[config.mk]
export PLATFORM = ihp-sg13g2
export DESIGN_NAME = ifetch_unit
export DESIGN_NICKNAME = d
export VERILOG_FILES = /design/src/rtl/fetch_pkg.sv /design/src/rtl/fetch_fifo.sv /design/src/rtl/ifetch_unit.sv
export SDC_FILE = /design/constraint.sdc
export NUM_CORES = 1
export LEC_CHECK = 0
export BUFFER_PORTS_ARGS = -buffer_cell sg13g2_buf_1
export CORE_MARGIN = 20
export CORE_UTILIZATION = 30
export CTS_BUF_LIST = sg13g2_buf_8 sg13g2_buf_16
export CTS_CLUSTER_SIZE = 7
export DETAILED_ROUTE_END_ITERATION = 10
export HOLD_SLACK_MARGIN = 0.02
export PLACE_DENSITY_LB_ADDON = 0.08
export RECOVER_POWER = 25
export SETUP_SLACK_MARGIN = 0.02
export SLEW_MARGIN = 20
export SYNTH_ARGS = -nofsm -noshare
export SYNTH_HDL_FRONTEND = slang
export SYNTH_SLANG_ARGS = --single-unit
[constraint.sdc]
create_clock -name clk -period 1.7 [get_ports clk]
set_input_delay 0.34 -clock clk [delete_from_list [all_inputs] [get_ports clk]]
set_output_delay 0.34 -clock clk [all_outputs]
set_load 0.02 [all_outputs]
[src/rtl/fetch_pkg.sv]
// Shared types and constants for the instruction fetch stage.
package fetch_pkg;

  localparam int unsigned XLEN       = 32;
  localparam int unsigned INST_BYTES = 4;

  // One reservation slot: the PC is known at issue, the instruction arrives later.
  typedef struct packed {
    logic [XLEN-1:0] pc;
    logic [XLEN-1:0] inst;
    logic            filled;
  } fetch_entry_t;

  // Clear the byte-offset bits of a fetch address.
  function automatic logic [XLEN-1:0] word_align(input logic [XLEN-1:0] addr);
    return {addr[XLEN-1:2], 2'b00};
  endfunction

endpackage

[src/rtl/fetch_fifo.sv]
// Reservation FIFO: slots are allocated in issue order, filled in response order
// and popped in program order. Flush drops every slot at once.
module fetch_fifo
  import fetch_pkg::*;
#(
  parameter int unsigned DEPTH = 4,
  localparam int unsigned PW = $clog2(DEPTH),
  localparam int unsigned CW = $clog2(DEPTH + 1)
) (
  input  logic                 clk,
  input  logic                 rst,
  input  logic                 flush,
  input  logic                 alloc,
  input  logic [XLEN-1:0]      alloc_pc,
  input  logic                 fill,
  input  logic [XLEN-1:0]      fill_inst,
  input  logic                 pop,
  output fetch_entry_t         head_entry,
  output logic [CW-1:0]        count,
  output logic [CW-1:0]        unfilled
);

  fetch_entry_t  mem_q [DEPTH];
  logic [PW-1:0] head_q, tail_q, fill_q;
  logic [CW-1:0] count_q, unfilled_q;
  logic          head_valid, alloc_en, fill_en, pop_en;

  function automatic logic [PW-1:0] ptr_inc(input logic [PW-1:0] p);
    return (p == PW'(DEPTH - 1)) ? '0 : p + PW'(1);
  endfunction

  assign head_valid = (count_q != '0) && mem_q[head_q].filled;
  // Guards keep a misbehaving producer from corrupting the pointers.
  assign alloc_en   = alloc && (count_q != CW'(DEPTH));
  assign fill_en    = fill && (unfilled_q != '0);
  assign pop_en     = pop && head_valid;

  assign head_entry = mem_q[head_q];
  assign count      = count_q;
  assign unfilled   = unfilled_q;

  // Pointer and occupancy bookkeeping.
  always_ff @(posedge clk) begin
    if (rst || flush) begin
      head_q     <= '0;
      tail_q     <= '0;
      fill_q     <= '0;
      count_q    <= '0;
      unfilled_q <= '0;
    end else begin
      if (alloc_en) tail_q <= ptr_inc(tail_q);
      if (fill_en)  fill_q <= ptr_inc(fill_q);
      if (pop_en)   head_q <= ptr_inc(head_q);
      count_q    <= count_q + CW'(alloc_en) - CW'(pop_en);
      unfilled_q <= unfilled_q + CW'(alloc_en) - CW'(fill_en);
    end
  end

  // Slot storage; contents are only meaningful while count covers the slot.
  always_ff @(posedge clk) begin
    if (alloc_en) begin
      mem_q[tail_q] <= '{pc: alloc_pc, inst: '0, filled: 1'b0};
    end
    if (fill_en) begin
      mem_q[fill_q].inst   <= fill_inst;
      mem_q[fill_q].filled <= 1'b1;
    end
  end

endmodule

[src/rtl/ifetch_unit.sv]
// Instruction fetch stage: PC, request issue, stale-response drop counter and
// the decode-side valid/ready interface in front of the reservation FIFO.
module ifetch_unit
  import fetch_pkg::*;
#(
  parameter logic [XLEN-1:0] RESET_PC = 32'h0000_0000,
  parameter int unsigned     DEPTH    = 4
) (
  input  logic            clk,
  input  logic            rst,
  output logic            imem_req,
  output logic [XLEN-1:0] imem_addr,
  input  logic            imem_ready,
  input  logic            imem_rvalid,
  input  logic [XLEN-1:0] imem_rdata,
  input  logic            redirect_valid,
  input  logic [XLEN-1:0] redirect_pc,
  output logic            id_valid,
  input  logic            id_ready,
  output logic [XLEN-1:0] id_inst,
  output logic [XLEN-1:0] id_pc
);

  localparam int unsigned CW = $clog2(DEPTH + 1);

  logic [XLEN-1:0] fetch_pc_q, fetch_pc_d;
  logic [CW-1:0]   drop_cnt_q, drop_cnt_d;
  logic [CW-1:0]   count, unfilled, owed;
  logic [CW:0]     occupancy;
  logic            accept, fill, pop;
  fetch_entry_t    head_entry;

  // Stale responses still occupy a slot's worth of memory capacity.
  assign occupancy = {1'b0, count} + {1'b0, drop_cnt_q};
  assign imem_req  = !rst && !redirect_valid && (occupancy < (CW + 1)'(DEPTH));
  assign imem_addr = fetch_pc_q;
  assign accept    = imem_req && imem_ready;

  assign fill      = imem_rvalid && (drop_cnt_q == '0) && !redirect_valid;
  assign id_valid  = (count != '0) && head_entry.filled && !redirect_valid;
  assign pop       = id_valid && id_ready;
  assign id_inst   = head_entry.inst;
  assign id_pc     = head_entry.pc;

  assign owed      = drop_cnt_q + unfilled;

  // Next fetch PC and number of responses to throw away.
  always_comb begin
    fetch_pc_d = fetch_pc_q;
    drop_cnt_d = drop_cnt_q;
    if (redirect_valid) begin
      fetch_pc_d = word_align(redirect_pc);
      // Every unfilled slot becomes owed; a response this cycle pays one off.
      drop_cnt_d = owed - CW'(imem_rvalid && (owed != '0));
    end else begin
      if (accept) fetch_pc_d = fetch_pc_q + XLEN'(INST_BYTES);
      if (imem_rvalid && (drop_cnt_q != '0)) drop_cnt_d = drop_cnt_q - CW'(1);
    end
  end

  // PC and drop counter registers.
  always_ff @(posedge clk) begin
    if (rst) begin
      fetch_pc_q <= RESET_PC;
      drop_cnt_q <= '0;
    end else begin
      fetch_pc_q <= fetch_pc_d;
      drop_cnt_q <= drop_cnt_d;
    end
  end

  fetch_fifo #(
    .DEPTH (DEPTH)
  ) u_fifo (
    .clk        (clk),
    .rst        (rst),
    .flush      (redirect_valid),
    .alloc      (accept),
    .alloc_pc   (fetch_pc_q),
    .fill       (fill),
    .fill_inst  (imem_rdata),
    .pop        (pop),
    .head_entry (head_entry),
    .count      (count),
    .unfilled   (unfilled)
  );

endmodule

==> impl_metrics.py, run 1 <==
metrics = {
    "power": {
        "clockPowerShare_pct": 40.1,
        "p_sw_mw": 3.023,
        "ir_worst_vdd_mv": 7.331,
        "p_leak_nw": 3577,
        "powerDensity_mw_per_mm2": 536.8,
        "pwr-share-seq_pct": 54.7,
        "power_mw": 18.06,
        "p_int_mw": 15.03,
        "p_comb_share_pct": 5.2,
        "p_sw_share_pct": 16.74,
    },
    "logic_synthesis": {
        "syn-cell-area_mm2": 0.02662,
        "synth.distinct_cells": 35,
        "yosysWarnings": 1,
        "ys_seq_area_share_pct": 55.02,
        "ys_ff_latch": 299,
        "synth_ff_type": "dfrbpq_1",
        "synthCells": 1335,
        "avgSynthCellArea_um2": 19.94,
    },
    "placed_design": {
        "place_congestion": 0.4975,
        "dpl.cell_count": 1859,
        "port_buffers": 161,
        "hpwlAfterDp_um": 46170,
        "pre_cts_ws_ps": -79.21,
        "dpl_cell_area_mm2": 0.03106,
    },
    "finish": {
        "fillers": 5441,
        "nets": 1983,
        "final_cell_area_mm2": 0.03364,
        "layout.cells.non_filler": 1917,
        "multi_input_area_mm2": 0.01033,
        "layout-drive-gt1-share_pct": 8.086,
        "diodes": 0,
        "seq_area_mm2": 0.01465,
        "area_growth_pct": 26.37,
    },
    "clock_tree": {
        "cts_buffer_depth": 3,
        "cts_made_buffers": 52,
        "cts.clk_slew.worst_paths_ps": 30,
        "cts.sinks": 299,
        "cts_tree": "done",
        "clk_latency_ps": 280,
        "root_buffer": "buf_16",
        "ctsHoldBuffers": 0,
        "htreeDepth": 3,
        "cts_setup_buffers": 0,
    },
    "timing": {
        "tightest_slew_ps": 339.9,
        "slew-limit-headroom_pct": 86.44,
        "finalHoldViolCount": 0,
        "drv_fanout": 0,
        "final-max-slew-violation-count": 0,
        "min_period_over_period_pct": 91.36,
        "finClkSkew_ps": 6.964,
        "setup_violations": 0,
        "fin_hold_ws_ps": 227.4,
        "fin_ws_ps": 147.0,
        "fmax_mhz": 643.9,
        "period_needed_ps": 1553,
        "rsz0062_at_grt": "true",
    },
    "floorplan": {
        "die_h_um": 337.9,
        "core_area_mm2": 0.08774,
        "taps": 0,
        "pin_count": 168,
        "dieWidth_um": 337.9,
        "initial_core_util_pct": 30.34,
        "fp-row-count": 78,
        "fp.dieArea_mm2": 0.1142,
    },
    "global_routing": {
        "grt_antenna_before_repair": 0,
        "grt_max_degree": 9,
        "grt_remaining_overflow": 0,
        "grt_pass1_wl_um": 89720,
        "grt_pass1_vias": 11750,
        "grt_use_total_pct": 6.955,
    },
    "detailed_routing": {
        "via_count": 10770,
        "wl_um": 60460,
        "route.detailed.drc": 0,
        "routedWlPerCell_um": 31.54,
        "first_pass_iters": 4,
        "drtIter0Drc": 409,
        "vias_per_cell": 5.616,
        "antenna_left": 0,
    },
    "worst_setup_path": {
        "worst_setup_path_start_kind": "register",
        "worstPathRequired_ps": 1360,
        "path_max_fanout": 8,
        "crit_arrival_ps": 1210,
        "crit_type": "register to primary output",
        "end_kind": "primary output",
    },
    "hold_path": {
        "hold_path.class": "input port to register",
    },
    "status": {
        "status": "finished, final reports clean",
    },
    "run": {
        "cap_violations": 0,
    },
}
## power groups by stage
stage	sequential, mW	combinational [mW]	clock [mW]
2_1_floorplan	9.93	0.600	0
3_3_place_gp	9.95	0.951	0
3_5_place_dp	9.95	0.951	0
4_1_cts	9.87	0.958	7.35
5_1_grt	9.89	1.05	7.63
6_report	9.87	0.937	7.25
## layer usage
layer / up-vias / wire length, um / track usage, %
Metal4: 5 / 627 / 0
Metal1: 5763 / - / -
Metal2: 4905 / 30480 / 15.86
Metal3: 92 / 29340 / 12.26
Metal5: - / 14 / 0
## cell usage in the layout, fill, tap and decap left out
master and instances:
mux4_1 63, tielo 4, or4_1 1, or3_1 4, dfrbpq_2 1, tiehi 299, and3_1 15, nor4_1 15
mux2_1 122, buf_16 60, and4_1 7, xor2_1 5, a221oi_1 6, buf_1 272, buf_2 37, nor3_2 2
nor2b_1 9, a21o_1 6, nand3b_1 13, inv_2 1, o21ai_1 161, nand2_1 218, inv_1 75, buf_8 30
nand4_1 17, nor3_1 19, nand3_1 24, a21oi_2 1, dfrbpq_1 298, nor2_1 28, a21oi_1 35, or2_1 7
xnor2_1 11, a22oi_1 11, buf_4 21, nor4_2 1, and2_1 10, nand2b_1 7, nor2_2 1
## critical path: stages (launching register included)
cell	delay, ps
dfrbpq_2	210
buf_8	110
buf_8	110
buf_1	130
mux4_1	250
buf_1	120
## path summary, 6_finish.rpt
check | from | endpoint | slack, ps | depth (start not counted)
max | register | id_pc[9] | 150 | 5
min | redirect_pc[15] | imem_addr[15]$_SDFFE_PP0P_ | 230 | 3
max reg2reg | drop_cnt_q[2]$_SDFFE_PP0P_ | u_fifo.mem_q[0][48]$_DFFE_PP_ | 170 | 6
min reg2reg | u_fifo.mem_q[2][59]$_DFFE_PP_ | u_fifo.mem_q[2][59]$_DFFE_PP_ | 290 | 2
## cell families after synthesis
family                    after synthesis  share of synthesized area (%)
AOI/OAI and AO/OA                     220                          7.775
xor gates and xnor gates               16                         0.8724
buffers and inverters                 215                          6.087
DFF                                   299                          55.02
muxes                                 185                          17.33
other                                   2                        0.05453
and+or+nand+nor                       398                          12.85
## flip-flops by register name (all words and copies together), names as in the netlist, named ones only
signal and count:
u_fifo.mem_q 252, imem_addr 30, drop_cnt_q 3, u_fifo.count 3
u_fifo.unfilled 3, u_fifo.fill_q 2, u_fifo.head_q 2, u_fifo.tail_q 2
## Yosys cell counts (all sizes together) (4+ instances only)
cell type,n,share of area (%)
dfrbpq,299,55
nand2,218,5.9
o21ai,161,5.5
buf,140,4.6
mux2,122,8.3
inv,75,1.5
mux4,63,9.0
a21oi,36,1.2
nor2,29,0.80
nand3,24,0.82
nor3,21,0.77
nand4,17,0.70
nor4,16,0.74
and3,15,0.72
nand3b,13,0.62
a22oi,11,0.45
xnor2,11,0.60
and2,10,0.34
nor2b,9,0.31
and4,7,0.38
nand2b,7,0.24
or2,7,0.24
a21o,6,0.29
a221oi,6,0.33
xor2,5,0.27
or3,4,0.19
## final cells by class
type                    count  share of cell area, %
flip-flops and latches    299                  43.55
multi-input cells         819                  30.72
repair buffers            363                  10.28
clock buffers              57                  7.686
tie cells                 303                  6.537
inverters                  75                  1.214
clock inverters             1                0.02157
## what timing repair did
item,in CTS,in global routing
pin swaps,0,0
endpoints found under the setup margin,46,17
cloned,0,0
gates resized for setup,11,8
## metrics by stage
stage	setup TNS (ps)	utilization, %
floorplan	0	-
global placement	-927.2	35.40
detailed placement	-3347	35.40
CTS	0	38.41
global route	0	38.34
finish	0	38.34
Power figures use the tool's default switching activity.
==> inputs of run 2 (changes only) <==
Settings changed: PLACE_DENSITY_LB_ADDON 0.08 to 0.12.
==> run 2 against run 1 <==
Count of clock-buffer cells in the layout unchanged. Clock power about the same. First-iteration DRC count decreased by 17%. Critical path type unchanged. Critical endpoint is now id_inst[6]. Largest cell class unchanged.
==> impl_metrics.py, run 2 (synthesis results as in run 1) <==
metrics = {
    "status": {
        "status": "finished, final reports clean",
    },
    "run": {
        "cap_violations": 0,
    },
    "placed_design": {
        "place_congestion": 0.4932,
        "dpl_cell_area_mm2": 0.03094,
        "hpwlAfterDp_um": 45220,
        "dpl.cell_count": 1858,
        "pre_cts_ws_ps": -100.9,
        "port_buffers": 161,
    },
    "clock_tree": {
        "cts_setup_buffers": 0,
        "cts_made_buffers": 52,
        "cts_tree": "done",
        "cts.clk_slew.worst_paths_ps": 30,
        "clk_latency_ps": 280,
        "cts.sinks": 299,
        "root_buffer": "buf_16",
        "htreeDepth": 3,
        "cts_buffer_depth": 3,
    },
    "global_routing": {
        "grt_remaining_overflow": 0,
        "grt_max_degree": 9,
        "grt_pass1_wl_um": 88120,
        "grt_pass1_vias": 11870,
        "grt_antenna_before_repair": 0,
        "grt_use_total_pct": 6.772,
    },
    "detailed_routing": {
        "first_pass_iters": 4,
        "wl_um": 59110,
        "via_count": 10720,
        "antenna_left": 0,
        "vias_per_cell": 5.596,
        "routedWlPerCell_um": 30.85,
        "drtIter0Drc": 339,
        "route.detailed.drc": 0,
    },
    "finish": {
        "final_common_cell": "tiehi",
        "layout.cells.non_filler": 1916,
        "area_growth_pct": 26.06,
        "mostFrequentLayoutCells": "tiehi, dfrbpq_1, buf_1, nand2_1, o21ai_1",
        "nets": 1982,
        "layout-drive-gt1-share_pct": 7.829,
        "fillers": 5454,
        "regMostFlops": "u_fifo.mem_q",
        "largest_register_ffs": 252,
        "diodes": 0,
        "final_cell_area_mm2": 0.03356,
    },
    "hold_path": {
        "hold-path-endpoint": "imem_addr[15]$_SDFFE_PP0P_",
        "min_from": "redirect_pc[15]",
        "hold_path.class": "input port to register",
        "holdPathStages": 3,
    },
    "floorplan": {
        "core_area_mm2": 0.08774,
        "initial_core_util_pct": 30.34,
        "fp.dieArea_mm2": 0.1142,
        "pin_count": 168,
        "dieWidth_um": 337.9,
        "taps": 0,
        "fp-row-count": 78,
        "die_h_um": 337.9,
    },
    "timing": {
        "slew-limit-headroom_pct": 86.63,
        "fmax_mhz": 639.0,
        "finClkSkew_ps": 8.038,
        "setup_violations": 0,
        "drv_fanout": 0,
        "fin_ws_ps": 135.0,
        "rsz0062_at_grt": "true",
        "tightest_slew_ps": 335.3,
        "finalHoldViolCount": 0,
        "min_period_over_period_pct": 92.06,
        "period_needed_ps": 1565,
        "final-max-slew-violation-count": 0,
    },
    "worst_setup_path": {
        "r2r-start": "u_fifo.count[1]$_SDFF_PP0_",
        "path_max_fanout": 7,
        "end_kind": "primary output",
        "crit_arrival_ps": 1220,
        "worstPathRequired_ps": 1360,
        "crit_type": "register to primary output",
        "rrSetupSlack_ps": 160,
        "r2r_cells": 6,
        "worstReg2RegEnd": "u_fifo.mem_q[0][61]$_DFFE_PP_",
        "worst_setup_path_start_kind": "register",
    },
    "power": {
        "power_mw": 18.02,
        "p_leak_nw": 3576,
        "ir_worst_vdd_mv": 11.48,
        "powerDensity_mw_per_mm2": 537.0,
    },
}
[run 2: per-stage QoR]
stage          util [%]  TNS [ps]  hold slack [ps]
3_5_place_dp      35.26    -397.9            280.4
3_3_place_gp      35.25    -48.82            275.4
2_1_floorplan         -         0            262.3
6_report          38.24         0            252.3
4_1_cts           38.27         0            195.6
5_1_grt           38.24         0            207.3
[run 2: what timing repair did]
item / 4_1_cts / 5_1_grt
hold buffers: 0 / 0
resized for setup: 11 / 13
endpoints found under the setup margin: 49 / 41
[run 2: worst max-delay path, stage by stage, from the launching register on]
cell      delay (ps)
dfrbpq_2         220
buf_2            130
buf_4            170
mux4_1           290
buf_1            130
[run 2: area by class of cell]
type | count | area (um^2) | share of cell area, %
clock inverter | 1 | 7.258 | 0.02163
tie | 303 | 2199 | 6.553
timing repair buffer | 362 | 3375 | 10.06
inverter | 75 | 408.2 | 1.217
clock buffer | 57 | 2586 | 7.705
multi-input combinational | 819 | 10330 | 30.79
sequential | 299 | 14650 | 43.66
[run 2: per-layer routing]
metal / track usage [%] / wire, um / vias to the layer above
Metal1: - / - / 5795
Metal5: 0 / 0 / -
Metal3: 11.97 / 28500 / 77
Metal4: 0.03727 / 427 / 0
Metal2: 15.38 / 30180 / 4849
[run 2: worst max-delay path by stage]
| stage | startpoint | end | cells after the start |
|---|---|---|---|
| after floorplan | rst | u_fifo.mem_q[1][56]$_DFFE_PP_ | 10 |
| after global placement | rst | u_fifo.mem_q[0][61]$_DFFE_PP_ | 7 |
| after detailed placement | rst | u_fifo.mem_q[2][57]$_DFFE_PP_ | 10 |
| after CTS | register | id_pc[30] | 5 |
| after global routing | register | id_pc[16] | 4 |
| final | register | id_inst[6] | 4 |
[run 2: power by group]
part           total (mW)  internal, mW  switching, mW
combinational       0.926         0.382          0.544
sequential           9.88          9.77          0.103
clock                7.22          4.87           2.34
total                18.0          15.0           2.99
==> inputs of run 3 (changes only) <==
Settings changed: CORE_UTILIZATION 30 to 38.
==> run 3 against run 2 <==
Clock skew grew 3.0 ps. Clock power shrank 7.2%. Combinational power shrank 0.4%. Critical endpoint is now u_fifo.mem_q[2][54]$_DFFE_PP_. Critical path type is now input port to register. Maximum frequency shrank 0.82%. Critical path depth grew 4. Worst hold slack lost 44 ps. Core utilization grew 10 points.
==> impl_metrics.py, run 3 (synthesis results as in run 1) <==
metrics = {
    "status": {
        "status": "finished, final reports clean",
    },
    "timing": {
        "finalHoldViolCount": 0,
        "finClkSkew_ps": 11.07,
        "finalSetupTns_ps": 0,
        "fin_ws_ps": 122.0,
        "tightest_slew_ps": 331.7,
        "setup_violations": 0,
        "rsz0062_at_grt": "true",
        "slew-limit-headroom_pct": 86.77,
        "fmax_mhz": 633.7,
        "min_period_over_period_pct": 92.82,
        "period_needed_ps": 1578,
        "final-max-slew-violation-count": 0,
        "drv_fanout": 0,
    },
    "floorplan": {
        "pin_count": 168,
        "initial_core_util_pct": 38.59,
        "dieWidth_um": 304.7,
        "die_h_um": 304.7,
        "fp.dieArea_mm2": 0.09283,
        "core_area_mm2": 0.06898,
        "fp-row-count": 69,
        "taps": 0,
    },
    "detailed_routing": {
        "route.detailed.drc": 0,
        "routedWlPerCell_um": 29.49,
        "drtIter0Drc": 383,
        "wl_um": 56170,
        "via_count": 10710,
        "antenna_left": 0,
        "first_pass_iters": 4,
        "vias_per_cell": 5.624,
    },
    "global_routing": {
        "grt_remaining_overflow": 0,
        "grt_use_total_pct": 7.872,
        "busiest_layer": "Metal2",
        "gr-usage-metal2_pct": 18.12,
        "grt_pass1_vias": 11670,
        "metal3_usage_pct": 13.73,
        "grt_pass1_wl_um": 85120,
        "grt_max_degree": 9,
        "grt_antenna_before_repair": 0,
        "gr-usage-metal4_pct": 0.03666,
    },
    "finish": {
        "mostFrequentLayoutCells": "tiehi, dfrbpq_1, buf_1, nand2_1, o21ai_1",
        "finish.utilization_pct": 48.30,
        "final_common_cell": "tiehi",
        "nets": 1971,
        "fillers": 3943,
        "area_growth_pct": 25.15,
        "diodes": 0,
        "regMostFlops": "u_fifo.mem_q",
        "layout-drive-gt1-share_pct": 7.822,
        "layout.cells.non_filler": 1905,
        "largest_register_ffs": 252,
    },
    "hold_path": {
        "hold_path.class": "input port to register",
        "min_from": "imem_rdata[6]",
        "hold-path-endpoint": "u_fifo.mem_q[1][7]$_DFFE_PP_",
        "holdPathStages": 3,
    },
    "worst_setup_path": {
        "r2r-start": "u_fifo.count[1]$_SDFF_PP0_",
        "slowest_stage": "buf_1",
        "cp_num_buf_inv": 4,
        "slowest_delay_ps": 280,
        "crit_type": "input port to register",
        "worst_setup_path_start_kind": "input port",
        "path_max_fanout": 8,
        "worstReg2RegEnd": "u_fifo.mem_q[0][45]$_DFFE_PP_",
        "cp_top_family": "buffers and inverters",
        "end_kind": "register",
        "worstPathRequired_ps": 1910,
        "crit_path_cell_trace": "buf_1 > or2_1 > buf_1 > nor4_1 > nand4_1 > buf_1 > buf_2 > mux2_1",
        "r2r_cells": 8,
        "rrSetupSlack_ps": 140,
        "crit_arrival_ps": 1790,
        "timing.critical_path.mode_cell": "buf_1",
    },
    "clock_tree": {
        "cts_tree": "done",
        "cts.clk_slew.worst_paths_ps": 20,
        "cts_made_buffers": 52,
        "cts.sinks": 299,
        "htreeDepth": 3,
        "cts_buffer_depth": 3,
        "root_buffer": "buf_8",
        "ctsHoldBuffers": 0,
        "clk_latency_ps": 340,
    },
    "run": {
        "cap_violations": 0,
    },
    "power": {
        "powerDensity_mw_per_mm2": 524.9,
        "p_sw_mw": 2.868,
        "p_int_mw": 14.62,
        "ir_worst_vdd_mv": 7.784,
        "p_sw_share_pct": 16.40,
        "p_leak_nw": 2428,
        "pwr-share-seq_pct": 56.4,
        "p_comb_share_pct": 5.3,
        "clockPowerShare_pct": 38.3,
        "power_mw": 17.49,
    },
    "placed_design": {
        "dpl.cell_count": 1846,
        "hpwlAfterDp_um": 42820,
        "port_buffers": 161,
        "place_congestion": 0.5188,
        "pre_cts_ws_ps": -24.32,
    },
}
[run 3: changes by cell type in the layout (fill, tap and decap cells not counted), sizes merged]
cell,before,now
buf,419,408
[run 3: metal layers]
| metal | up-vias | part of all wire (%) | wire length, um |
|---|---|---|---|
| Metal1 | 5753 | - | - |
| Metal2 | 4845 | 51 | 28530 |
| Metal3 | 115 | 48 | 27080 |
| Metal4 | 0 | 1.0 | 564 |
| Metal5 | - | 0 | 0 |
[run 3: power by group through the flow]
stage	logic [mW]	clock network (mW)	registers, mW
after floorplan	0.600	0	9.93
after global placement	0.928	0	9.94
after detailed placement	0.934	0	9.95
after CTS	0.940	6.80	9.87
after global routing	1.03	7.04	9.89
final	0.922	6.70	9.87
[run 3: worst max-delay path by stage]
stage | from | endpoint | slack (ps) | cells past startpoint
CTS | register | id_inst[14] | 10 | 4
detailed placement | redirect_valid | u_fifo.unfilled[2]$_SDFF_PP0_ | -20 | 9
floorplan | rst | u_fifo.mem_q[1][56]$_DFFE_PP_ | 140 | 10
global placement | redirect_valid | u_fifo.unfilled[2]$_SDFF_PP0_ | -30 | 9
finish | redirect_valid | u_fifo.mem_q[2][54]$_DFFE_PP_ | 120 | 8
global route | redirect_valid | u_fifo.mem_q[2][54]$_DFFE_PP_ | 20 | 8
[run 3: area by class of cell]
class                           count  area (um^2)  share of cell area, %
Tie cell                          303         2199                  6.601
Clock inverter                      1        7.258                0.02178
Sequential cell                   299        14650                  43.98
Clock buffer                       57         2390                  7.172
Multi-Input combinational cell    819        10330                  31.02
Inverter                           75        410.1                  1.231
Timing Repair Buffer              351         3326                  9.983
[run 3: per-stage QoR]
step                cell area (um^2)  hold slack (ps)
floorplan                      28810            262.3
global placement               30890            282.1
detailed placement             30890            284.5
CTS                            33370            165.1
global route                   33320            170.0
finish                         33320            208.7
[run 3: tightest hold or removal path: stages]
cell	delay (ps)
buf_1	80
nand2_1	40
o21ai_1	40
[run 3: timing repair]
action,in CTS,in global routing
setup endpoints to repair,57,50
gates resized for setup,17,15
pin swaps,0,1
hold endpoints to repair,0,0
setup buffers,0,1
